[config.mk]
export PLATFORM = ihp-sg13g2
export DESIGN_NAME = pattern_frame_tx
export DESIGN_NICKNAME = d
export VERILOG_FILES = /design/src/rtl/pattern_frame_tx.sv
export SDC_FILE = /design/constraint.sdc
export NUM_CORES = 1
export LEC_CHECK = 0
export BUFFER_PORTS_ARGS = -buffer_cell sg13g2_buf_1
export CAP_MARGIN = 10
export CORE_UTILIZATION = 55
export DETAILED_ROUTE_END_ITERATION = 10
export PLACE_DENSITY = 0.9
export SYNTH_ARGS = -nofsm -noshare
export SYNTH_HDL_FRONTEND = slang
export SYNTH_SLANG_ARGS = --single-unit
[constraint.sdc]
create_clock -name clk -period 1.9 [get_ports clk]
set_input_delay 0.38 -clock clk [delete_from_list [all_inputs] [get_ports clk]]
set_output_delay 0.38 -clock clk [all_outputs]
set_load 0.1 [all_outputs]
[src/rtl/pattern_frame_tx.sv]
// Serial frame transmitter: prefixes each frame with the 11010 marker and bit-stuffs the payload
// so a downstream 11010 detector fires only on the marker.
module pattern_frame_tx #(
  parameter int unsigned DATA_WIDTH = 8
) (
  input  logic                  clk,
  input  logic                  reset,
  input  logic [DATA_WIDTH-1:0] In_Data,
  input  logic                  In_Last,
  input  logic                  In_Valid,
  output logic                  In_Ready,
  output logic                  Bit_Out,
  output logic                  Bit_Valid,
  output logic                  Stuff_Flag,
  output logic                  Frame_Busy,
  output logic                  Underrun
);

  localparam int unsigned     IdxW    = $clog2(DATA_WIDTH);
  localparam logic [IdxW-1:0] IdxLast = IdxW'(DATA_WIDTH - 1);
  localparam logic [4:0]      Marker  = 5'b11010;

  typedef enum logic [2:0] {StIdle, StMarker, StPayload, StStuff, StFill} state_e;
  typedef enum logic [2:0] {TrS0, TrS1, TrS11, TrS110, TrS1101} track_e;

  state_e                state_q, state_d;
  track_e                track_q, track_d;
  logic [2:0]            mcnt_q, mcnt_d;
  logic [IdxW-1:0]       idx_q, idx_d;
  logic [DATA_WIDTH-1:0] shift_q, shift_d;
  logic                  last_q, last_d;
  logic [DATA_WIDTH-1:0] buf_q;
  logic                  buf_last_q;
  logic                  buf_full_q, buf_full_d;
  logic                  bit_q, bit_d;
  logic                  valid_q, valid_d;
  logic                  stuff_q, stuff_d;
  logic                  busy_q, busy_d;
  logic                  underrun_q, underrun_d;
  logic                  accept;
  logic                  load;
  logic                  step;

  assign In_Ready   = ~buf_full_q;
  assign accept     = In_Valid & ~buf_full_q;
  assign Bit_Out    = bit_q;
  assign Bit_Valid  = valid_q;
  assign Stuff_Flag = stuff_q;
  assign Frame_Busy = busy_q;
  assign Underrun   = underrun_q;

  // Shadow of the line detector, fed with the bit currently on the line.
  always_comb begin
    track_d = TrS0;
    case (track_q)
      TrS0:    track_d = bit_q ? TrS1    : TrS0;
      TrS1:    track_d = bit_q ? TrS11   : TrS0;
      TrS11:   track_d = bit_q ? TrS11   : TrS110;
      TrS110:  track_d = bit_q ? TrS1101 : TrS0;
      TrS1101: track_d = bit_q ? TrS11   : TrS0;
      default: track_d = TrS0;
    endcase
  end

  always_comb begin
    state_d    = state_q;
    mcnt_d     = mcnt_q;
    idx_d      = idx_q;
    shift_d    = shift_q;
    last_d     = last_q;
    load       = 1'b0;
    step       = 1'b0;
    bit_d      = 1'b0;
    valid_d    = 1'b0;
    stuff_d    = 1'b0;

    case (state_q)
      StIdle: begin
        if (buf_full_q) begin
          state_d = StMarker;
          mcnt_d  = 3'd0;
        end
      end
      StMarker: begin
        if (mcnt_q == 3'd4) begin
          state_d = StPayload;
          load    = 1'b1;
        end else begin
          mcnt_d = mcnt_q + 3'd1;
        end
      end
      // A stuff cycle defers the shift/word-end step so counters hold across it.
      StPayload: begin
        if (track_d == TrS1101) begin
          state_d = StStuff;
        end else begin
          step = 1'b1;
        end
      end
      StStuff: step = 1'b1;
      StFill: begin
        if (buf_full_q) begin
          state_d = StPayload;
          load    = 1'b1;
        end
      end
      default: state_d = StIdle;
    endcase

    if (step) begin
      if (idx_q != IdxLast) begin
        state_d = StPayload;
        shift_d = {shift_q[DATA_WIDTH-2:0], 1'b0};
        idx_d   = idx_q + IdxW'(1);
      end else if (!last_q) begin
        if (buf_full_q) begin
          state_d = StPayload;
          load    = 1'b1;
        end else begin
          state_d = StFill;
        end
      end else if (buf_full_q) begin
        state_d = StMarker;
        mcnt_d  = 3'd0;
      end else begin
        state_d = StIdle;
      end
    end

    if (load) begin
      shift_d = buf_q;
      last_d  = buf_last_q;
      idx_d   = '0;
    end

    buf_full_d = accept ? 1'b1 : (load ? 1'b0 : buf_full_q);

    case (state_d)
      StMarker: begin
        bit_d   = Marker[3'd4 - mcnt_d];
        valid_d = 1'b1;
      end
      StPayload: begin
        bit_d   = shift_d[DATA_WIDTH-1];
        valid_d = 1'b1;
      end
      StStuff: begin
        bit_d   = 1'b1;
        valid_d = 1'b1;
        stuff_d = 1'b1;
      end
      default: ;
    endcase

    busy_d     = (state_d != StIdle);
    underrun_d = (state_d == StFill) && (state_q != StFill);
  end

  always_ff @(posedge clk or negedge reset) begin
    if (!reset) begin
      state_q    <= StIdle;
      track_q    <= TrS0;
      mcnt_q     <= '0;
      idx_q      <= '0;
      shift_q    <= '0;
      last_q     <= 1'b0;
      buf_q      <= '0;
      buf_last_q <= 1'b0;
      buf_full_q <= 1'b0;
      bit_q      <= 1'b0;
      valid_q    <= 1'b0;
      stuff_q    <= 1'b0;
      busy_q     <= 1'b0;
      underrun_q <= 1'b0;
    end else begin
      state_q    <= state_d;
      track_q    <= track_d;
      mcnt_q     <= mcnt_d;
      idx_q      <= idx_d;
      shift_q    <= shift_d;
      last_q     <= last_d;
      buf_full_q <= buf_full_d;
      bit_q      <= bit_d;
      valid_q    <= valid_d;
      stuff_q    <= stuff_d;
      busy_q     <= busy_d;
      underrun_q <= underrun_d;
      if (accept) begin
        buf_q      <= In_Data;
        buf_last_q <= In_Last;
      end
    end
  end

endmodule

After elaboration in Yosys (flattened, before gate mapping) --
Memory sizes are Yosys's and may differ from the RTL's. Cells that the tools add are included.
Storage, ports and cells: memory bits (read-only) 8, bits of input ports 12, register bits 36, memories 1
Cells by class: equality and inequality tests 16, bitwise operators 2, add/subtract/negate cells 3, mux-type cells 43, reductions and logical operators 10, $lt $le $gt $ge 1
Memory list:
- (no name shown) | words 8, width 1, read ports 1, clocked after Yosys merged registers in 0, wr ports 0, RTL line 140 | bit_d = Marker[3'd4 - mcnt_d];
Operator list (number):
- two-way mux 3 bit | 18
- two-way mux 8 bit | 3
- == test 3 x 2 -> 1 bit, second input constant | 6
- == test 3 bit, second input constant | 5
- two-way mux 1 bit | 15
- one-hot mux 3 bit (5 select lines) | 1
- one-hot mux 3 bit (4 select lines) | 1
- == test 3 x 1 -> 1 bit, second input constant | 3
- adder 3 x 1 -> 3 bit, second input constant | 2
- logical NOT 3 bit | 2
- != test 3 bit, second input constant | 2
- one-hot mux 3 bit (2 select lines) | 1
- nonzero test 2 bit | 3
- less-than comparator 3 x 4 -> 1 bit, second input constant | 1
- one-hot mux 1 bit (2 select lines) | 2
- one-hot mux 1 bit (3 select lines) | 1
- nonzero test 3 bit | 1
- OR reduction 3 bit | 1
- subtractor 3 bit, first input constant | 1
- two-way mux 2 bit | 1
- AND reduction 2 bit | 1
- OR reduction 2 bit | 1
- bitwise AND 1 bit | 1
- logical AND 1 bit | 1
- inverter 1 bit | 1

Longest topological paths before layout --
Gate-level depths: netlist of run 1.
word-level depth 11, mapped depth 7, depth with buffers taken out 5

Least setup slack after synthesis of run 1 --
No wires, ideal clock.
path kind reg-to-reg, start point register bit_q, in the netlist Bit_Out, end point register busy_q, in the netlist Frame_Busy, required time 1.773 ns, cell stages (with the launch flop) 7, library setup time 0.127 ns, period minus slack after synthesis 1.413 ns, setup slack 0.487 ns, arrival time 1.286 ns, path through dfrbpq_1 > nand4_1 > buf_4 > a221oi_1 > buf_2 > and2_1 > nand3_1
Between the ends: longest elaborated chain between the ends 7, elaborated cells between the ends (all ways) 12, classes of those cells eq/ne: 1; mux: 10; reduce/logical: 1
Ends and longest elaborated chain:
- start: declaration | RTL line 35 | logic bit_q, bit_d;
- start signal: assignment | RTL line 183 | bit_q <= bit_d;
- two-way mux 1 bit, or another cell as far along | RTL line 56 | TrS0: track_d = bit_q ? TrS1 : TrS0;
- one-hot mux 3 bit (4 select lines) (*) | RTL line 55 | case (track_q)
- == test 3 bit (*) | RTL line 94 | if (track_d == TrS1101) begin
- two-way mux 3 bit or two-way mux 1 bit (tied branches) | RTL line 94
- one-hot mux 3 bit (5 select lines) or one-hot mux 1 bit (2 select lines) (tied branches) | RTL line 77 | case (state_q)
- two-way mux 3 bit (*) | RTL line 110 | if (step) begin
- nonzero test 3 bit (*) | RTL line 155 | busy_d = (state_d != StIdle);
- named net busy_d | RTL line 38 | logic busy_q, busy_d;
- end signal: assignment | RTL line 186 | busy_q <= busy_d;
- end: declaration | RTL line 38
The timed path passes the listed nets; every way through them passes the cells marked *. A chain may end at the register's enable or synchronous reset.

Worst setup path in the final report of run 1 --
start point register track_q[0], end point register busy_q, in the netlist Frame_Busy
Between the ends: longest elaborated chain between the ends 8, elaborated cells between the ends (all ways) 14, classes of those cells eq/ne: 5; mux: 6; reduce/logical: 3
Ends and longest elaborated chain:
- start: declaration | RTL line 27 | track_e track_q, track_d;
- start signal: assignment | RTL line 162 | track_q <= TrS0;
- start signal: assignment | RTL line 177 | track_q <= track_d;
- == test 3 bit or == test 3 x 1 -> 1 bit (tied branches) | RTL line 55
- OR reduction 2 bit (no source line)
- one-hot mux 3 bit (4 select lines) (*) | RTL line 55
- == test 3 bit (*) | RTL line 94
- two-way mux 3 bit or two-way mux 1 bit (tied branches) | RTL line 94
- one-hot mux 3 bit (5 select lines) or one-hot mux 1 bit (2 select lines) (tied branches) | RTL line 77
- two-way mux 3 bit (*) | RTL line 110
- nonzero test 3 bit (*) | RTL line 155
- named net busy_d | RTL line 38
Marked as above.

==> results of run 1 <==
registers in the layout, summed over array words and instances (netlist names):
register    cells
Bit_Out         1
Bit_Valid       1
Frame_Busy      1
Stuff_Flag      1
Underrun        1
buf_full_q      1
buf_last_q      1
buf_q           8
idx_q           3
last_q          1
mcnt_q          3
shift_q         7
state_q         3
track_q         3
logic make-up after synthesis:
logic type                count (synthesis)  synth area share
muxes                                     9            0.0550
xor gates and xnor gates                  2           0.00979
DFF                                      35             0.578
buffers and inverters                    14            0.0324
and+or+nand+nor                          78             0.232
AOI/OAI and AO/OA                        25            0.0923
synthesized netlist by cell type, types with 7 or more instances:
library cell and number:
a21o_1 7, and2_1 10, dfrbpq_1 35, inv_1 9
mux2_1 9, nand2_1 15, nand2b_1 9, nand3_1 18
nor2_1 10, o21ai_1 11
critical path: cells and delay by family (launching register included):
kind                   cells  cell delay (ps)
and+or+nand+nor            4              520
AOI/OAI and AO/OA          1              420
buffers and inverters      1              230
DFF                        1              200
per-layer routing:
| layer | vias up | track usage | routed length (µm) |
|---|---|---|---|
| Metal1 | 659 | - | - |
| Metal2 | 585 | 0.170 | 2620 |
| Metal3 | 50 | 0.0818 | 1840 |
| Metal4 | 0 | 0 | 176 |
| Metal5 | - | 0 | 0 |
area by class of cell:
cell class	instances	area [µm²]
multi-input cells	114	1160
flip-flops and latches	35	1710
fillers	282	1970
clock inverters	5	27.2
clock buffers	9	131
repair buffers	27	196
inverters	9	49.0
worst paths after layout:
path / from / end
max: track_q[0] / Frame_Busy
min: shift_q[0] / shift_q[0]
max in group asynchronous: reset / Underrun
max reg2reg: track_q[0] / Frame_Busy
min reg2reg: shift_q[0] / shift_q[0]
min in group asynchronous: reset / buf_q[1]
cells in the final DEF (no fill, tap or decap), drive strengths merged, types with 7 or more instances in the layout:
master  netlist  layout
a21o          7       7
and2         10      10
buf           5      36
dfrbpq       35      35
inv           9      14
mux2          9       9
nand2        15      15
nand2b        9       9
nand3        18      18
nor2         10      10
o21ai        11      11
power by group through the flow:
stage               Sequential, mW  Combinational (mW)  Clock [mW]
floorplan                     1.62               0.480           0
global placement              1.55               0.684           0
detailed placement            1.56               0.718           0
CTS                           1.55               0.727       0.357
global route                  1.58               0.797       0.392
finish                        1.55               0.723       0.347
stage by stage:
step / util / std cells / cell area [µm²] / setup slack (ps)
floorplan: - / 163 / 2970 / 487
global placement: 0.595 / 185 / 3120 / 496
detailed placement: 0.595 / 185 / 3120 / 421
CTS: 0.625 / 199 / 3270 / 412
global route: 0.625 / 199 / 3270 / 322
finish: 0.625 / 199 / 3270 / 409
==> results.txt, run 1 <==
* Outcome: finished, final reports clean
- Placeable Area: 5240 µm²
- Measured in cells, the most critical reg-to-reg path has a length of 6.
- In the final timing run, aggregate negative setup slack is 0 ps.
- Post-synthesis average cell area: 18.2 µm²
- Data arrival time of the critical path: 1580 ps
- Of the total power, the share spent switching nets is 0.286.
- At the pin with the least slew margin, the transition time is 439 ps.
- The number of setup buffers added after CTS is 0.
- Register-to-register setup slack: 410 ps
- Static timing analysis puts the maximum clock frequency at 671 MHz.
- P_int: 1.87 mW
* Clock Skew: 3.81 ps
- Across every metal layer, demand over resource in global routing totals 0.0599.
- In the synthesized netlist, the number of instances is 163.
- The detailed router placed 1294 vias in this run.
- Overflow left after global routing: 0
- Clock Latency Late Sink: 220 ps
- Summed over all cells, the static leakage comes to 136 nW.
* Synthesized Nets: 175
- Largest net degree at the start of global routing: 9
* Root Buffer: buf_4
- The repair_antennas step left the layout with diodes totalling 0.
- Total number of nets in the final design: 208
- For this run, design rule violations remaining after detail routing come to 0.
- TritonCTS built the clock tree.
- After clock tree synthesis, the clock-pin slew on the worst setup and hold paths is 40 ps.
- The share of total power dissipated in sequential elements is 0.591.
- The worst setup path is captured at a flop.
- For this design, the sink count on the clock tree is 35.
- After detailed routing, the average wire length per cell comes to 23.3 µm.
- Summed over all layers, the routed wires come to 4.64 mm.
- Among all flip-flop cells after synthesis, the most frequent one is dfrbpq_1.
- Max-slew headroom at the worst pin: 0.825
* Initial DRC count: 145
- Along the worst path, the maximum fanout reaches 7.
- After synthesis the cells add up to 2970 µm².
* Max VDD drop: 3.67 mV
* DR pass1 iterations: 4
- Of the total power, the clock network draws 0.133.
* Number of cells upsized or downsized after cts: 0
- Routability congestion estimate from global placement: 0.468
- N_taps: 0
- The number of max-fanout violations in the final report is 0.
- Final Hold Fails: 0
* First-pass GRT wire length: 7.73 mm
- Hold timing on the final database bottoms out at a slack of 308 ps.
* Deepest clock path buffer count: 2
* Chip Width: 108 µm
* Share of total power in combinational logic: 0.276
* Antenna violations before repair: 0
- Dividing the final minimum period by the clock period gives 0.785.
- Detail Placement HPWL: 3.59 mm
- Worst min-delay path category: reg -> reg
- Category of the critical setup timing path: reg -> reg
* Switching power: 0.749 mW
- # Max-Cap Violations: 0
- The via count of the first global-routing pass is 1252.
- RSZ-0062 raised after global routing: no
- CTS built an H-tree with a depth of 3.
- At the worst endpoint, the required time is 1990 ps.
* Slowest-stage cell, CP: a221oi_1
- Setup violations remaining at the end of the flow were counted as 0.
- Sorting the synthesized cells by area gives the leading types as dfrbpq_1 (58%), mux2_1 (5.5%), nand3_1 (5.5%).
* Seq cells post-synth: 35
- In this run the core area contains 19 standard-cell rows.
* Number of slew-limit violations in the final report: 0
- Count of warnings emitted by yosys: 1
- Counting the buffers created by CTS gives 9.
- The count of nets left with antenna violations once routing finished came out at 0.
* Via-to-Cell Ratio: 6.50
- The worst setup path is launched from a flop.
- Power density relative to cell area: 800 nW/µm²
* Area growth from synthesis to layout: 10.3%
* Largest area contributor in the netlist: dfrbpq_1
- Die height: 108 µm
- Hold repair after CTS inserted 0 buffers.
- WHS Path Cells: 2
- Subtracting the final worst setup slack from the clock period gives 1490 ps.
- The die covers 11800 µm².
- Cells along the critical path: nor2b_2, nand4_1, a221oi_1, buf_1, and2_1, nand3_1
- On the worst path, the slowest cell contributes a delay of 420 ps.
- The share of synthesized area in the top cell type comes to 0.578.
- Total power of the final layout: 2.62 mW
* Quantity of I/O buffers inserted on ports: 17
- Synthesis instantiated 26 different standard cells from the library.
* Share of cells above drive strength 1: 0.0503
* Sequential area share after synthesis: 0.578
- Number of placed I/O pins: 18
- Initial Utilization: 0.566
Note: power is estimated with default switching activity, not from simulation.
==> run 2: changes to the inputs <==
CORE_UTILIZATION = 51   (was 55)
PLACE_DENSITY = 0.88   (was 0.9)
clock period = 1.3 ns   (was 1.9 ns; I/O delays follow)
==> run 2 against run 1 <==
Sequential power is 47% higher. Utilization is 1.0 points lower. Hold slack worse by 110 ps. Maximum frequency is 26% higher. Routed wire length is 3.4% higher. Final area is 2.3% higher. Count of clock-buffer cells in the layout stayed put. Clock power is 47% higher. Setup slack worse by 290 ps. Critical path type unchanged. Largest power group unchanged. Highest routed layer unchanged.
==> results.txt, run 2 (same netlist as run 1, synthesis figures left out) <==
* Outcome: finished, final reports clean (unchanged)
- The wire length of the first global-routing pass came to 7.90 mm (was 7.73 mm).
- Quantity of I/O buffers inserted on ports: 17 (unchanged)
- Number of placed cells counting well taps: 189 (was 185)
- The final routed wirelength across all metal layers is 4.79 mm (was 4.64 mm).
* Crit end category: flop (unchanged)
- Total routing resource utilization after global routing: 0.0585 (was 0.0599)
* TNS Setup: 0 ps (unchanged)
* Worst endpoint required time: 1400 ps (was 1990 ps)
* Initial DRC count: 116 (was 145)
* # Max-Cap Violations: 0 (unchanged)
* Max reg flops: 8 (unchanged)
- The worst IR drop on VDD came to 7.96 mV (was 3.67 mV).
* Cells along the critical path: nor2b_2, nand4_1, a221oi_1, buf_2, buf_1, and2_1, nand3_1 (was nor2b_2, nand4_1, a221oi_1, buf_1, and2_1, nand3_1)
- Commonest non-fill, non-tap cell in the layout: dfrbpq_1 (unchanged)
- Largest net degree at the start of global routing: 9 (unchanged)
- The total number of H-tree levels came to 3 (unchanged).
* Antenna violations before repair: 0 (unchanged)
- The via count of the first global-routing pass was 1301 (was 1252).
- The cts-stage hold buffer count came to 0 (unchanged).
- Biggest registers after layout: buf_q x8, shift_q x7 (unchanged).
- The signal arrival time at the worst endpoint was 1280 ps (was 1580 ps).
- The largest stage delay on the critical path was 200 ps (was 420 ps).
- Final Instance Count excl. Fillers: 206 (was 199)
* Max-fanout violation count: 0 (unchanged)
* Transition at the pin with the smallest max-transition slack: 421 ps (was 439 ps)
- The iteration count of the initial detailed-routing pass came to 4 (unchanged).
- The placed cell area is 3160 µm² (was 3120 µm²).
* N_taps: 0 (unchanged)
- Number of clock sinks: 35 (unchanged)
- The category of the most critical setup path is reg -> reg (unchanged).
- Detail Placement HPWL: 3.66 mm (was 3.59 mm)
* Buffers plus inverters on the worst setup path: 2 (was 1)
* Vias after detailed routing: 1305 (was 1294)
- The detail-routed net length per standard cell is 23.3 µm (about the same).
* Clock Skew: 7.00 ps (was 3.81 ps)
- Clock Latency Late Sink: 220 ps (about the same)
- The register name with the most flops is buf_q (unchanged).
* Highest-count cells in the layout ignoring fill and taps: dfrbpq_1 (33), buf_1 (27), nand3_1 (18), nand2_1 (15), inv_1 (13) (was dfrbpq_1 (35), buf_1 (27), nand3_1 (18), nand2_1 (15), inv_1 (14))
* Max-slew headroom at the worst pin: 0.832 (was 0.825)
* Initial Utilization: 0.545 (was 0.566)
* Die height: 111 µm (was 108 µm)
* Leakage dissipation: 150 nW (was 136 nW)
- The power per cell area was 1160 nW/µm² (was 800 nW/µm²).
- The number of design rule violations left after detail routing is 0 (unchanged).
- Worst min-delay path category: in -> reg (was reg -> reg)
- Largest driver fanout on the critical path: 5 (was 7)
* DRT antenna net count: 0 (unchanged)
- Number of slew-limit violations in the final report: 0 (unchanged)
- Total number of nets in the final design: 215 (was 208)
- The layout overhead on the synthesized area was 12.8% (was 10.3%).
- The clock-pin slew reported for the worst setup and hold paths after clock tree synthesis is 40 ps (about the same).
- Clock tree from TritonCTS: built (unchanged)
- The cell chosen for the clock root is buf_4 (unchanged).
* Tmin final: 1190 ps (was 1490 ps)
* Chip Width: 111 µm (was 108 µm)
- Die area: 12400 µm² (was 11800 µm²)
* Type of origin of the critical path: flop (unchanged)
- Final design instance area without fill: 3350 µm² (was 3270 µm²)
* Deepest clock path buffer count: 2 (unchanged)
- The weighted congestion at the end of routability-driven global placement was 0.487 (was 0.468).
* Slowest-stage cell, CP: dfrbpq_1 (was a221oi_1)
- Antenna Cells: 0 (unchanged)
- The final setup violation count is 0 (unchanged).
- The number of hold violations in the final report is 0 (unchanged).
- The placeable core area is 5450 µm² (was 5240 µm²).
- The share of post-route cells with drive strength above 1 is 0.0971 (was 0.0503).
* Highest achievable clock rate: 843 MHz (was 671 MHz)
- Kind of cell adding the most delay to the critical path: simple AND/OR/NAND/NOR gates (unchanged)
- Overflow left after global routing: 0 (unchanged)
* Via-to-Cell Ratio: 6.33 (was 6.50)
- The power consumption is 3.89 mW (was 2.62 mW).
* Number of placed I/O pins: 18 (unchanged)
* Row count: 19 (unchanged)
* Number of CTS-inserted buffers: 9 (unchanged)
- Fraction of the cycle the final worst path needs: 0.912 (was 0.785)
==> run 2: where the power goes <==
part / total, mW / switching (mW) / internal (mW)
clock network: 0.509 / 0.244 / 0.265
logic: 1.11 / 0.648 / 0.457
registers: 2.28 / 0.227 / 2.05
total: 3.89 / 1.12 / 2.77
==> run 2: layout make-up <==
type / instances / area (µm²)
clock buffer: 9 / 131
clock inverter: 5 / 27.2
fill: 277 / 2100
inverter: 9 / 50.8
multi-input combinational: 114 / 1160
sequential: 35 / 1720
timing repair buffer: 34 / 265
==> run 2: worst paths after layout <==
check / from / end / slack (ps) / depth (start not counted)
worst max-delay path: track_q[0] / Frame_Busy / 110 / 7
worst min register to register: shift_q[2] / shift_q[3] / 310 / 2
max in group asynchronous: reset / idx_q[2] / 700 / 2
worst min-delay path: In_Data[7] / buf_q[7] / 200 / 3
worst max register to register: track_q[0] / Frame_Busy / 110 / 7
min in group asynchronous: reset / state_q[0] / 310 / 1
==> run 2: repair_timing <==
item                                   in CTS  in global routing
resized for setup                           0                  5
setup endpoints to repair                   0                  8
setup buffers                               0                  3
endpoints found under the hold margin       0                  0
==> run 2: stage by stage <==
stage                      util  setup WS, ps  hold WS [ps]
final                     0.615           114           202
after global routing      0.615         -3.56           185
after detailed placement  0.579          62.6           301
after global placement    0.579           129           281
after floorplan               -          74.8           267
after CTS                 0.608          41.2           193
==> run 2: worst register-to-register path, stage by stage, from the launching register on <==
cell and delay [ps]:
dfrbpq_1 200, nor2b_2 140, nand4_1 140, a221oi_1 170
buf_2 130, buf_1 100, and2_1 120, nand3_1 70
==> run 2: layer usage <==
metal	wire, µm	part of all wire	global-route usage	up-vias
Metal1	-	-	-	676
Metal2	2640	0.55	0.153	592
Metal3	1950	0.41	0.0850	37
Metal4	196	0.041	0.00545	0
Metal5	0	0	0	-
==> run 3: changes to the inputs <==
==> constraint.sdc (replaced) <==
create_clock -name clk -period 1.3 [get_ports clk]
set_input_delay 0.13 -clock clk [delete_from_list [all_inputs] [get_ports clk]]
set_output_delay 0.13 -clock clk [all_outputs]
set_load 0.1 [all_outputs]
==> run 3 against run 2 <==
Maximum frequency shrank 1.8%. Total power grew 0.48%. Critical path depth is the same. Register-to-register slack lost 20 ps. Largest cell class unchanged. Critical endpoint is now shift_q[6]. Combinational power is essentially flat. Utilization grew 0.47 points.
==> results.txt, run 3 (same netlist as run 1, synthesis figures left out) <==
* Deepest clock path buffer count: 2 (unchanged)
- The number of max-fanout violations in the final report is 0 (unchanged).
- Highest-count cells in the layout ignoring fill and taps: dfrbpq_1 (33), buf_1 (31), nand3_1 (18), nand2_1 (15), inv_1 (13) (was dfrbpq_1 (33), buf_1 (27), nand3_1 (18), nand2_1 (15), inv_1 (13))
- The violation count after the first detailed-route iteration was 99 (was 116).
- The clock-pin slew reported for the worst setup and hold paths after clock tree synthesis came to 40 ps (about the same).
* Worst hold path endpoint: buf_q[0] (was buf_q[7])
- The total via count after detailed routing was 1329 (was 1305).
- Routability congestion estimate from global placement: 0.484 (was 0.487)
* # Max-Cap Violations: 0 (unchanged)
- Final Hold Fails: 0 (unchanged)
* Total routing resource utilization after global routing: 0.0618 (was 0.0585)
- The TritonCTS sink count was 35 (unchanged).
* Root Buffer: buf_4 (unchanged)
* Tmin final: 1210 ps (was 1190 ps)
- The port buffer count came to 17 (unchanged).
- Highest achievable clock rate: 828 MHz (was 843 MHz)
* Total power of the final layout: 3.91 mW (was 3.89 mW)
- The worst IR drop on VDD is 10.9 mV (was 7.96 mV).
- The TritonCTS clock tree is built (unchanged).
- Antenna Cells: 0 (unchanged)
* Worst endpoint required time: 1390 ps (was 1400 ps)
* Clock Skew: 4.28 ps (was 7.00 ps)
* Type of origin of the critical path: flop (unchanged)
- The well tap count came to 0 (unchanged).
- The final layout net count was 218 (was 215).
* Worst min-delay path category: in -> reg (unchanged)
- Chip Width: 111 µm (unchanged)
* Vias in the first global route: 1371 (was 1301)
* Share of cells above drive strength 1: 0.0957 (was 0.0971)
- Final setup violation count: 0 (unchanged)
* DR pass1 iterations: 4 (unchanged)
- The transition time of the tightest slew-check pin was 424 ps (was 421 ps).
- The number of top-level pins was 18 (unchanged).
- The layout overhead on the synthesized area was 13.7% (was 12.8%).
- Antenna violations before repair: 0 (unchanged)
- Largest Register: buf_q (unchanged)
- The wire length of the first global-routing pass is 8.30 mm (was 7.90 mm).
- Power density relative to cell area: 1160 nW/µm² (about the same)
- The leakage dissipation is 147 nW (was 150 nW).
- Via-to-Cell Ratio: 6.36 (was 6.33)
- The final routed wirelength across all metal layers came to 5.01 mm (was 4.79 mm).
- The largest driver fanout on the critical path came to 6 (was 5).
- Number of slew-limit violations in the final report: 0 (unchanged)
- The number of design rule violations left after detail routing came to 0 (unchanged).
- The cts-stage hold buffer count came to 0 (unchanged).
- Max-slew headroom at the worst pin: 0.831 (was 0.832)
- Final Instance Count excl. Fillers: 209 (was 206)
* Placeable Area: 5450 µm² (unchanged)
- The number of fillers in the final layout came to 276 (was 277).
- Max reg flops: 8 (unchanged)
- Final routed wire length divided by cell count: 24.0 µm (was 23.3 µm)
- Crit end category: flop (unchanged)
- Category of the critical setup timing path: reg -> reg (unchanged)
- The signal arrival time at the worst endpoint came to 1300 ps (was 1280 ps).
- H-Tree Depth: 3 (unchanged)
* Detail Placement HPWL: 3.82 mm (was 3.66 mm)
- The number of cells on the worst reg-to-reg path was 7 (unchanged).
- Fraction of the cycle the final worst path needs: 0.929 (was 0.912)
- WHS Path Cells: 3 (unchanged)
- The end of the worst register-to-register path was shift_q[6] (was Frame_Busy).
- Min-delay src: In_Data[0] (was In_Data[7])
- Setup repair after global routing left no endpoint under its margin.
- Biggest registers after layout: buf_q x8, shift_q x7 (unchanged)
- The reg-to-reg setup timing slack is 90 ps (was 110 ps).
* Row count: 19 (unchanged)
- Reg-to-reg critical path startpoint: track_q[0] (unchanged)
* Initial Utilization: 0.545 (unchanged)
* Commonest non-fill, non-tap cell in the layout: dfrbpq_1 (unchanged)
* DRT antenna net count: 0 (unchanged)
* Die height: 111 µm (unchanged)
* Number of placed cells counting well taps: 192 (was 189)
* Overflow left after global routing: 0 (unchanged)
- The maximum number of pins on one net before global-route repair was 9 (unchanged).
- Die area: 12400 µm² (unchanged)
- Number of CTS-inserted buffers: 9 (unchanged)
* TNS Setup: 0 ps (unchanged)
- Clock Latency Late Sink: 220 ps (about the same)
- Outcome: finished, final reports clean (unchanged).
run 3: what timing repair did:
item	in CTS	in global routing
setup buffers	1	2
endpoints found under the setup margin	1	10
gates resized for setup	0	4
pin swaps	0	1
run 3: power breakdown:
| part | internal (mW) | switching, mW | total [mW] |
|---|---|---|---|
| Clock | 0.265 | 0.247 | 0.512 |
| Sequential | 2.05 | 0.228 | 2.28 |
| Combinational | 0.457 | 0.663 | 1.12 |
| Total | 2.77 | 1.14 | 3.91 |
run 3: through the flow:
step           hold WS [ps]  instance area [µm²]   util  worst slack, ps
2_1_floorplan           226                 2970      -             74.8
3_3_place_gp            280                 3180  0.583              133
3_5_place_dp            302                 3180  0.583             3.19
4_1_cts                71.7                 3340  0.614             24.3
5_1_grt                72.7                 3370  0.619            0.425
6_report               75.1                 3370  0.619             92.1
run 3: final cells by class:
type | instances | area [µm²] | share of cell area
clock inverter | 5 | 27.2 | 0.00807
timing repair buffer | 37 | 279 | 0.0828
multi-input combinational | 114 | 1170 | 0.346
inverter | 9 | 50.8 | 0.0151
clock buffer | 9 | 131 | 0.0387
sequential | 35 | 1720 | 0.509
run 3: how the worst max path moves through the flow:
stage | slack [ps] | startpoint | to
floorplan | 70 | Bit_Out | Frame_Busy
global placement | 130 | track_q[0] | shift_q[1]
detailed placement | 3 | track_q[0] | shift_q[6]
CTS | 20 | track_q[0] | shift_q[6]
global route | 0.4 | track_q[0] | Frame_Busy
finish | 90 | track_q[0] | shift_q[6]
run 3: worst max-delay path, stage by stage, from the launching register on:
cell and delay (ps):
dfrbpq_1 200, nor2b_2 140, nand4_1 160, a221oi_1 170, buf_2 130, buf_2 110
nand2b_1 80, nand3_1 90
run 3: metal layers:
layer   global-route usage  wire length (µm)  up-vias  share of wire
Metal5                   0                 0        -              0
Metal4             0.00272               236        2          0.047
Metal3              0.0839              1980       37           0.39
Metal2               0.172              2800      604           0.56
Metal1                   -                 -      686              -
